===== config.mk =====
export PLATFORM = ihp-sg13g2
export DESIGN_NAME = timer_unit_param_flat
export DESIGN_NICKNAME = d
export VERILOG_FILES = /design/src/rtl/timer_unit_param_if.sv /design/src/rtl/timer_unit_param.sv /design/src/flat_wrapper.sv
export SDC_FILE = /design/constraint.sdc
export NUM_CORES = 1
export LEC_CHECK = 0
export BUFFER_PORTS_ARGS = -buffer_cell sg13g2_buf_2
export CORE_ASPECT_RATIO = 0.8
export CORE_MARGIN = 20
export CORE_UTILIZATION = 49
export CTS_BUF_LIST = sg13g2_buf_4
export CTS_CLUSTER_SIZE = 6
export DETAILED_ROUTE_END_ITERATION = 16
export GPL_TIMING_DRIVEN = 1
export PLACE_DENSITY = 0.84
export SYNTH_ARGS = -nofsm -noshare
export SYNTH_HDL_FRONTEND = slang
export SYNTH_SLANG_ARGS = --single-unit

===== constraint.sdc =====
create_clock -name sysClock -period 1.3 [get_ports sysClock]
set_input_delay 0.13 -clock sysClock [delete_from_list [all_inputs] [get_ports sysClock]]
set_output_delay 0.13 -clock sysClock [all_outputs]
set_load 0.005 [all_outputs]

===== src/rtl/timer_unit_param_if.sv =====
// Register-level bus of the prescaled timer/compare unit: controls, compare values and flag/IRQ status.
interface timer_unit_param_if #(
   parameter int WIDTH   = 16,
   parameter int NUM_CMP = 2
);
   logic [2:0]               clk_sel;
   logic                     mode;
   logic                     TCNT_write_enable;
   logic [WIDTH-1:0]         TCNT_input;
   logic [NUM_CMP*WIDTH-1:0] OCR_input;
   logic [NUM_CMP:0]         flag_clear;
   logic [NUM_CMP:0]         int_mask;
   logic [WIDTH-1:0]         TCNT_output;
   logic [NUM_CMP:0]         TIFR_output;
   logic                     TIFR_write_enable;
   logic                     irq;

   modport master (
      output clk_sel, mode, TCNT_write_enable, TCNT_input, OCR_input, flag_clear, int_mask,
      input  TCNT_output, TIFR_output, TIFR_write_enable, irq
   );

   modport slave (
      input  clk_sel, mode, TCNT_write_enable, TCNT_input, OCR_input, flag_clear, int_mask,
      output TCNT_output, TIFR_output, TIFR_write_enable, irq
   );
endinterface


===== src/rtl/timer_unit_param.sv =====
// Prescaled up-counter with normal/CTC modes, NUM_CMP output-compare channels and sticky
// overflow/compare flags; channel 0 doubles as the CTC top value.
module timer_unit_param #(
   parameter int WIDTH   = 16,
   parameter int NUM_CMP = 2
) (
   input logic               sysClock,
   input logic               reset,
   timer_unit_param_if.slave bus
);
   localparam int PW = 10;

   logic [PW-1:0]    presc_q, presc_d, presc_last;
   logic [2:0]       sel_q;
   logic             sel_valid, sel_changed, tick;
   logic [WIDTH-1:0] tcnt_q, tcnt_d, ocr0;
   logic [NUM_CMP:0] flags_q, flags_d, set_v;
   logic             tifr_we_q, tifr_we_d;

   // NOTE: every signal assigned in always_comb gets a default first so no path can infer a latch.
   always_comb begin
      sel_valid  = 1'b1;
      presc_last = '0;
      case (bus.clk_sel)
         3'd1:    presc_last = 10'd0;
         3'd2:    presc_last = 10'd7;
         3'd3:    presc_last = 10'd63;
         3'd4:    presc_last = 10'd255;
         3'd5:    presc_last = 10'd1023;
         default: sel_valid  = 1'b0;
      endcase
   end

   // A select change (including the first cycle after reset) restarts a full prescaler period.
   assign sel_changed = (bus.clk_sel != sel_q);
   assign tick = sel_valid && !sel_changed && !bus.TCNT_write_enable && (presc_q == presc_last);

   always_comb begin
      presc_d = presc_q + 1'b1;
      if (!sel_valid || sel_changed || bus.TCNT_write_enable || tick) begin
         presc_d = '0;
      end
   end

   assign ocr0 = bus.OCR_input[WIDTH-1:0];

   always_comb begin
      tcnt_d = tcnt_q;
      set_v  = '0;
      if (bus.TCNT_write_enable) begin
         tcnt_d = bus.TCNT_input;
      end else if (tick) begin
         // Compares use the pre-update count, so the flag lands on the edge that leaves the value.
         for (int n = 0; n < NUM_CMP; n++) begin
            if (bus.OCR_input[n*WIDTH +: WIDTH] == tcnt_q) begin
               set_v[n+1] = 1'b1;
            end
         end
         if (bus.mode && (tcnt_q == ocr0)) begin
            tcnt_d = '0;
         end else begin
            tcnt_d   = tcnt_q + 1'b1;
            set_v[0] = &tcnt_q;
         end
      end
      flags_d   = (flags_q & ~bus.flag_clear) | set_v;
      tifr_we_d = |(set_v & ~flags_q);
   end

   // NOTE: state registers use non-blocking assignments so every flop samples pre-edge values.
   always_ff @(posedge sysClock) begin
      if (reset) begin
         presc_q   <= '0;
         sel_q     <= 3'd0;
         tcnt_q    <= '0;
         flags_q   <= '0;
         tifr_we_q <= 1'b0;
      end else begin
         presc_q   <= presc_d;
         sel_q     <= bus.clk_sel;
         tcnt_q    <= tcnt_d;
         flags_q   <= flags_d;
         tifr_we_q <= tifr_we_d;
      end
   end

   assign bus.TCNT_output       = tcnt_q;
   assign bus.TIFR_output       = flags_q;
   assign bus.TIFR_write_enable = tifr_we_q;
   assign bus.irq               = |(flags_q & bus.int_mask);
endmodule


===== src/flat_wrapper.sv =====
// flat-port wrapper written by rule: the top's interface ports become plain ports
module timer_unit_param_flat 
#(
   parameter int WIDTH   = 16,
   parameter int NUM_CMP = 2
)
  (sysClock, reset, bus_clk_sel, bus_mode, bus_TCNT_write_enable, bus_TCNT_input, bus_OCR_input, bus_flag_clear, bus_int_mask, bus_TCNT_output, bus_TIFR_output, bus_TIFR_write_enable, bus_irq);
  timer_unit_param_if #(.WIDTH(WIDTH), .NUM_CMP(NUM_CMP)) bus_i ();
  input logic sysClock;
  input logic reset;
  input wire logic [$bits(bus_i.clk_sel)-1:0] bus_clk_sel;
  input wire logic [$bits(bus_i.mode)-1:0] bus_mode;
  input wire logic [$bits(bus_i.TCNT_write_enable)-1:0] bus_TCNT_write_enable;
  input wire logic [$bits(bus_i.TCNT_input)-1:0] bus_TCNT_input;
  input wire logic [$bits(bus_i.OCR_input)-1:0] bus_OCR_input;
  input wire logic [$bits(bus_i.flag_clear)-1:0] bus_flag_clear;
  input wire logic [$bits(bus_i.int_mask)-1:0] bus_int_mask;
  output wire logic [$bits(bus_i.TCNT_output)-1:0] bus_TCNT_output;
  output wire logic [$bits(bus_i.TIFR_output)-1:0] bus_TIFR_output;
  output wire logic [$bits(bus_i.TIFR_write_enable)-1:0] bus_TIFR_write_enable;
  output wire logic [$bits(bus_i.irq)-1:0] bus_irq;
  assign bus_i.clk_sel = bus_clk_sel;
  assign bus_i.mode = bus_mode;
  assign bus_i.TCNT_write_enable = bus_TCNT_write_enable;
  assign bus_i.TCNT_input = bus_TCNT_input;
  assign bus_i.OCR_input = bus_OCR_input;
  assign bus_i.flag_clear = bus_flag_clear;
  assign bus_i.int_mask = bus_int_mask;
  assign bus_TCNT_output = bus_i.TCNT_output;
  assign bus_TIFR_output = bus_i.TIFR_output;
  assign bus_TIFR_write_enable = bus_i.TIFR_write_enable;
  assign bus_irq = bus_i.irq;
  timer_unit_param #(.WIDTH(WIDTH), .NUM_CMP(NUM_CMP)) u_core (.sysClock(sysClock), .reset(reset), .bus(bus_i));
endmodule

### Yosys cells after proc, flatten, opt, wreduce, memory -nomap -nowiden

Index checks and enable logic that the tools add are counted.

| word-level totals | value |
|---|---|
| word-level logic and storage cells | 49 |
| register bits | 33 |

| cells by class | value |
|---|---|
| multiplexer cells | 10 |
| $add $sub $neg | 2 |
| eq/ne operators | 10 |
| bitwise gates (word level) | 6 |
| reductions and logical operators | 16 |

Operator list:

| kind | number |
|---|---|
| $eq A16 B16 Y1 | 3 |
| $mux W16 | 3 |
| $pmux W10 S4 | 1 |
| $add A16 B1 Y16 const B | 1 |
| $reduce_and A16 Y1 | 1 |
| $add A10 B1 Y10 const B | 1 |
| $eq A10 B10 Y1 | 1 |
| $and A3 B3 Y3 | 3 |
| $eq A3 B2 Y1 const B | 2 |
| $eq A3 B3 Y1 const B | 2 |
| $mux W3 | 2 |
| $not A3 Y3 | 2 |
| $reduce_or A3 Y1 | 2 |
| $reduce_or A5 Y1 | 1 |
| $logic_and A1 B1 Y1 | 4 |
| $mux W1 | 4 |
| $eq A3 B1 Y1 const B | 1 |
| $logic_not A1 Y1 | 3 |
| $logic_or A1 B1 Y1 | 3 |
| $ne A3 B3 Y1 | 1 |
| $or A3 B3 Y3 | 1 |
| $reduce_bool A2 Y1 | 1 |
| $reduce_or A2 Y1 | 1 |

### Logic depth before layout (Yosys ltp)

Gate-level depths: netlist of run 1.

| depth | value |
|---|---|
| depth after elaboration | 10 |
| gate-level depth with buffers | 10 |
| gate-level depth less buffers | 7 |

### Worst setup path before layout of run 1

Ideal clock, no wire load.

| timing path | value |
|---|---|
| path type | register to register |
| from | register u_core.tcnt_q[1] (netlist: u_core.bus.TCNT_output[1]) |
| to | register u_core.tcnt_q[15] (netlist: u_core.bus.TCNT_output[15]) |
| setup time | 0.126 ns |
| data arrival time | 1.249 ns |
| path slack | -0.075 ns |
| cell stages (with the launch flop) | 9 |
| path buffers | 1 |
| clock period less this slack | 1.375 ns |
| cells stage by stage | dfrbpq_1 and4_2 and4_1 buf_2 and4_1 nand2_1 and4_1 o21ai_1 nand3_1 |

| between the ends | value |
|---|---|
| longest elaborated chain between the ends | 5 |
| elaborated cells on any way between the ends | 6 |
| classes of those cells | 1 x add/sub; 1 x eq/ne; 3 x mux; 1 x reduce/logical |

Ends and longest elaborated chain:

| what | RTL line | RTL |
|---|---|---|
| start, declared | timer_unit_param.sv:16 | `logic [WIDTH-1:0] tcnt_q, tcnt_d, ocr0;` |
| start signal, assigned | timer_unit_param.sv:81 | `tcnt_q <= tcnt_d;` |
| parallel branches: the longest is 2 deep, another holds $add A16 B1 Y16 | n/a |  |
| $mux W16 (*) | timer_unit_param.sv:59 | `if (bus.mode && (tcnt_q == ocr0)) begin` |
| $mux W16 (*) | timer_unit_param.sv:52 | `end else if (tick) begin` |
| $mux W16 (*) | timer_unit_param.sv:50 | `if (bus.TCNT_write_enable) begin` |

Mark *: on every way between the ends. The select of a mux whose other input is x is not followed.
A chain may end at the register's enable or synchronous reset.

### Worst setup path after layout of run 1

| timing path | value |
|---|---|
| from | register u_core.presc_q[2] |
| to | register u_core.tcnt_q[0] (netlist: u_core.bus.TCNT_output[0]) |

| between the ends | value |
|---|---|
| longest elaborated chain between the ends | 3 |

Ends and longest elaborated chain:

| what | RTL line | RTL |
|---|---|---|
| start, declared | timer_unit_param.sv:13 | `logic [PW-1:0] presc_q, presc_d, presc_last;` |
| start signal, assigned | timer_unit_param.sv:79 | `presc_q <= presc_d;` |
| $eq A10 B10 Y1 | timer_unit_param.sv:36 | `assign tick = sel_valid && !sel_changed && !bus.TCNT_write_enable && (presc_q == presc_last);` |
| $logic_and A1 B1 Y1 | timer_unit_param.sv:36 |  |
| $reduce_bool A2 Y1 (no line) | n/a |  |

Every way passes these cells.

==> impl_metrics.yaml, run 1 <==
hold_path:
  min_from: "bus_TCNT_input[11]"
  hold_end: "u_core.bus.TCNT_output[11]"
  min_path_cells: 3
  hp-class: "primary input to register"
clock_network:
  insertion_delay_ps: 230
  cts_root_buf: "buf_4"
  numCtsBuffers: 9
  cts_hold_buffers: 0
  htree_levels: 3
  path_clk_slew_ps: 50
  cts_tree: "done"
  clock-sinks: 33
  cts_buffer_depth: 2
die:
  rows: 21
  core_area_sq_mm: 0.00831
  fp.dieH_um: 124
  io_pins: 82
  initial_core_util: 0.521
  die_w_um: 145
  die-area_sq_mm: 0.0180
  tapCellCount: 0
logic_synthesis:
  synth-xor-area-share: 0.141
  ys_seq_area_frac: 0.374
  syn_inst: 287
  syn_avg_cell_area_sq_um: 15.1
  muxShareOfSynthArea: 0.00420
  yosysTopAreaCellShare: 0.374
  synth_seq_cells: 33
  ys_types: 36
  yosysTopAreaCell: "dfrbpq_1"
  yosys_warnings: 1
  synth_comb_area_leader: "simple AND/OR/NAND/NOR gates"
  synth_simple_gate_area_frac: 0.308
  synthTopCellsByArea: "dfrbpq_1, xnor2_1, nand2_1"
  synth_compound_area_frac: 0.113
  synth_common_cells: "xnor2_1, dfrbpq_1, nand2_1"
  synthFlopType: "dfrbpq_1"
  synth.most_common_cell: "xnor2_1"
  netlist_area_sq_mm: 0.00432
finish:
  syn_to_final_growth_pct: 42.4
  insertedDiodeCount: 0
  post-route-util: 0.741
  finalInstanceArea_sq_mm: 0.00616
  fillers: 401
  layout-drive-gt1-share: 0.303
  multi_input_area_sq_mm: 0.00254
  seq_area_sq_mm: 0.00164
  fin_nets: 544
pwr:
  p_int_w: 0.00184
  power_density_mw_per_mm2: 372
  p_comb_frac: 0.139
  switching_share: 0.196
  pwr-share-clk: 0.236
  ir_worst_vdd_uv: 5020
  leakagePower_nw: 172
  power_frac_seq: 0.625
  switchingPower_w: 0.000450
setup_path:
  reg2reg_depth: 9
  cp.required_ps: 1400
  end_kind: "register"
  crit_fanout: 7
  slowest_stage: "dfrbpq_2"
  rrSetupSlack_ps: -140
  r2r_end: "u_core.bus.TCNT_output[0]"
  arrival_ps: 1550
  cp-start-kind: "register"
  cp_cell_sequence: "nand3_1 > or3_1 > a21o_1 > a221oi_1 > buf_2 > and2_2 > buf_8 > a22oi_1 > a21oi_1"
  r2r-start: "u_core.presc_q[2]"
  worstSetupPathType: "register to register"
  crit_path_max_incr_delay_ps: 220
grt:
  track_usage: 0.0930
  grt_overflow_total: 0
  antenna_found_initial: 0
  grt_max_degree: 9
  grt_pass1_wl_mm: 18.6
  grt_pass1_vias: 2727
sta:
  clock_skew_ps: 8.14
  slew_viol_final: 0
  drv_fanout: 0
  rsz0062_at_grt: "true"
  fin_crit_ps: 1440
  maxSlewHeadroom: 0.873
  fmax_mhz: 694
  hold_ws_ps: 58.1
  fin_ws_ps: -142
  period_share: 1.11
  setup_viol: 29
  hold_viol: 0
  worst_slew_pin_slew_ps: 319
outcome:
  status: "finished, violations left"
  violations: "setup timing"
routing:
  wl_per_cell_um: 25.3
  drtAntennaViolNets: 0
  dr.first_iter.drc_count: 123
  drt_wl_total_mm: 12.3
  dr_total_vias: 2736
  drc: 0
  viasPerCell: 5.61
  firstDrtPassIters: 5
placement:
  dp_hpwl_mm: 10.1
  placed_cell_area_sq_mm: 0.00572
  gp_congestion: 0.601
  place_worst_setup_slack_ps: -140
  io_buffers: 81
run:
  cap_viol_max_count: 0
## cells by family (layout without fill, tap and decap cells)
family                 after synthesis  in the layout
multiplexers                         1              1
XOR/XNOR                            42             42
flip-flops                          33             33
AO/OA/AOI/OAI                       46             46
AND/OR/NAND/NOR                    141            141
buffers and inverters               23            192
other                                1             33
## power by group through the flow
stage,sequential [W],combinational [W],clock (W)
finish,0.00143,0.000318,0.000542
global route,0.00143,0.000346,0.000600
CTS,0.00143,0.000310,0.000552
detailed placement,0.00145,0.000307,0
global placement,0.00145,0.000297,0
floorplan,0.00146,0.000145,0
## worst max path at each step
| stage | to | from | cells after the start |
|---|---|---|---|
| after global routing | u_core.bus.TCNT_output[0] | u_core.presc_q[2] | 9 |
| after detailed placement | u_core.bus.TCNT_output[8] | u_core.bus.TCNT_output[15] | 8 |
| after CTS | u_core.bus.TCNT_output[0] | u_core.presc_q[2] | 9 |
| after global placement | u_core.bus.TCNT_output[8] | u_core.bus.TCNT_output[15] | 8 |
| final | u_core.bus.TCNT_output[0] | u_core.presc_q[2] | 9 |
| after floorplan | u_core.bus.TCNT_output[4] | u_core.presc_q[1] | 9 |
## worst max-delay path, delay by kind of cell, from the launching register on
| kind | cells | cell delay, ps |
|---|---|---|
| simple gates | 3 | 410 |
| flops | 1 | 220 |
| compound gates | 4 | 420 |
| buf+inv | 2 | 240 |
## placed cells by master, fill, tap and decap left out, types with 12 or more instances in the layout
| cell type | count |
|---|---|
| nand4_1 | 14 |
| tiehi | 33 |
| nor2b_1 | 12 |
| o21ai_1 | 13 |
| buf_1 | 70 |
| nand3_1 | 14 |
| buf_2 | 89 |
| xnor2_1 | 37 |
| nand2_1 | 27 |
| a22oi_1 | 14 |
| dfrbpq_1 | 18 |
| dfrbpq_2 | 15 |
| inv_1 | 16 |
## metrics by stage
| stage | power (W) | cells | setup TNS (ps) |
|---|---|---|---|
| after floorplan | 0.00161 | 319 | -11.7 |
| after global placement | 0.00174 | 457 | -1120 |
| after detailed placement | 0.00175 | 457 | -2330 |
| after CTS | 0.00229 | 483 | -681 |
| after global routing | 0.00238 | 488 | -6450 |
| final | 0.00229 | 488 | -2750 |
## per-layer routing
metal	vias up	wire length, um	track usage
Metal1	1400	-	-
Metal2	1207	6340	0.244
Metal3	127	5300	0.141
Metal4	2	649	0.000258
Metal5	-	32	0
## registers in the layout (all words and copies together), names as in the netlist
register / count
u_core.bus.TIFR_output: 3
u_core.presc_q: 10
u_core.bus.TCNT_output: 16
u_core.bus.TIFR_write_enable: 1
u_core.sel_q: 3
## repair_timing
| item | CTS | global route |
|---|---|---|
| setup buffers | 11 | 7 |
| endpoints found under the setup margin | 28 | 30 |
| pin swaps | 30 | 23 |
| gates resized for setup | 16 | 14 |
## area by class of cell
class                      count  share of cell area
multi-input combinational    230               0.412
timing repair buffer         167               0.246
clock inverter                 7             0.00619
sequential                    33               0.267
clock buffer                   9              0.0212
tie                           33              0.0389
inverter                       9             0.00796
(Power assumes the default switching activity.)
==> inputs of run 2 (changes only) <==
--- a/config.mk
+++ b/config.mk
@@ -14,6 +14,7 @@
 export DETAILED_ROUTE_END_ITERATION = 16
 export GPL_TIMING_DRIVEN = 1
 export PLACE_DENSITY = 0.84
+export RECOVER_POWER = 50
 export SYNTH_ARGS = -nofsm -noshare
 export SYNTH_HDL_FRONTEND = slang
 export SYNTH_SLANG_ARGS = --single-unit
==> run 2 against run 1 <==
The flow still finishes with violations (setup timing). Register-to-register slack about the same. Die area unchanged. Non-clock buffer count unchanged. Worst hold slack better by 0.73 ps. Global-route usage unchanged. Clock skew about the same. Cell count unchanged. Sequential share of layout area up 0.071 points. Utilization down 0.20 points. Clock-buffer cell count unchanged. Highest routed layer unchanged.
==> impl_metrics.yaml, run 2 (same netlist as run 1, synthesis figures left out) <==
clock_network:
  cts_hold_buffers: 0
  numCtsBuffers: 9
  path_clk_slew_ps: 50
  cts_root_buf: "buf_4"
  cts_tree: "done"
  htree_levels: 3
  clock-sinks: 33
  insertion_delay_ps: 230
  cts_buffer_depth: 2
finish:
  final_cell_mix: "buf_2, buf_1, xnor2_1"
  largest_reg_flops: 16
  insertedDiodeCount: 0
  final_common_cell: "buf_2"
  syn_to_final_growth_pct: 42.0
  finalInstanceArea_sq_mm: 0.00614
  layout-drive-gt1-share: 0.285
  fin_nets: 544
  post-route-util: 0.739
die:
  io_pins: 82
  core_area_sq_mm: 0.00831
  rows: 21
  die-area_sq_mm: 0.0180
  initial_core_util: 0.521
  tapCellCount: 0
  fp.dieH_um: 124
  die_w_um: 145
pwr:
  power_density_mw_per_mm2: 373
  leakagePower_nw: 172
  ir_worst_vdd_uv: 5020
grt:
  grt_max_degree: 9
  antenna_found_initial: 0
  grt_overflow_total: 0
  track_usage: 0.0930
  grt_pass1_vias: 2727
  grt_pass1_wl_mm: 18.6
routing:
  drc: 0
  drt_wl_total_mm: 12.3
  drtAntennaViolNets: 0
  dr.first_iter.drc_count: 102
  viasPerCell: 5.64
  firstDrtPassIters: 4
  dr_total_vias: 2752
  wl_per_cell_um: 25.2
placement:
  placed_cell_area_sq_mm: 0.00572
  gp_congestion: 0.601
  place_worst_setup_slack_ps: -140
  io_buffers: 81
  dp_hpwl_mm: 10.1
sta:
  hold_viol: 0
  hold_ws_ps: 58.8
  clock_skew_ps: 7.70
  setup_viol: 29
  period_share: 1.11
  rsz0062_at_grt: "true"
  worst_slew_pin_slew_ps: 320
  fin_crit_ps: 1440
  drv_fanout: 0
  setup_tns_ps: -2660
  fin_ws_ps: -142
  slew_viol_final: 0
  fmax_mhz: 694
  maxSlewHeadroom: 0.873
setup_path:
  crit_fanout: 7
  slowest_stage: "dfrbpq_2"
  cp.required_ps: 1400
  worstSetupPathType: "register to register"
  cp_cell_sequence: "nand3_1 > or3_1 > a21o_1 > a221oi_1 > buf_2 > and2_2 > buf_8 > a22oi_1 > a21oi_1"
  end_kind: "register"
  cp-start-kind: "register"
  crit_path_max_incr_delay_ps: 220
  arrival_ps: 1540
run:
  cap_viol_max_count: 0
outcome:
  status: "finished, violations left"
  violations: "setup timing"
hold_path:
  hp-class: "primary input to register"
## run 2: layout make-up
type                       instances  area (sq um)
timing repair buffer             167          1500
multi-input combinational        230          2540
clock inverter                     7          38.1
fill                             406          2170
sequential                        33          1640
inverter                           9          49.0
clock buffer                       9           131
tie                               33           240
## run 2: repair_timing
action                                  in CTS  in global routing
setup buffers                               11                  7
pin swaps                                   30                 23
endpoints found under the hold margin        0                  0
endpoints found under the setup margin      28                 30
gates resized for setup                     16                 14
## run 2: path summary, 6_finish.rpt
kind,startpoint,end,slack (ps),cells after the start
hold reg to reg,u_core.bus.TIFR_output[1],u_core.bus.TIFR_output[1],350,2
setup reg to reg,u_core.presc_q[2],u_core.bus.TCNT_output[0],-140,9
hold / removal,bus_TCNT_input[11],u_core.bus.TCNT_output[11],60,3
setup / recovery,u_core.presc_q[2],u_core.bus.TCNT_output[0],-140,9
## run 2: report_power, final
part	internal, W	total (W)	switching (W)
Combinational	0.000154	0.000316	0.000162
Clock	0.000270	0.000541	0.000271
Sequential	0.00142	0.00143	0.0000151
## run 2: worst max-delay path: cells and delay by family, from the launching register on
kind            cells  cell delay (ps)
compound gates      4              430
flops               1              220
simple gates        3              410
buf+inv             2              240
## run 2: stage by stage
stage | total power (W) | std cells
floorplan | 0.00161 | 319
global placement | 0.00174 | 457
detailed placement | 0.00175 | 457
CTS | 0.00229 | 483
global route | 0.00238 | 488
finish | 0.00229 | 488
## run 2: per-layer routing
metal,track usage,routed length (um)
Metal5,0,32
Metal4,0.000258,690
Metal3,0.141,5270
Metal2,0.244,6300
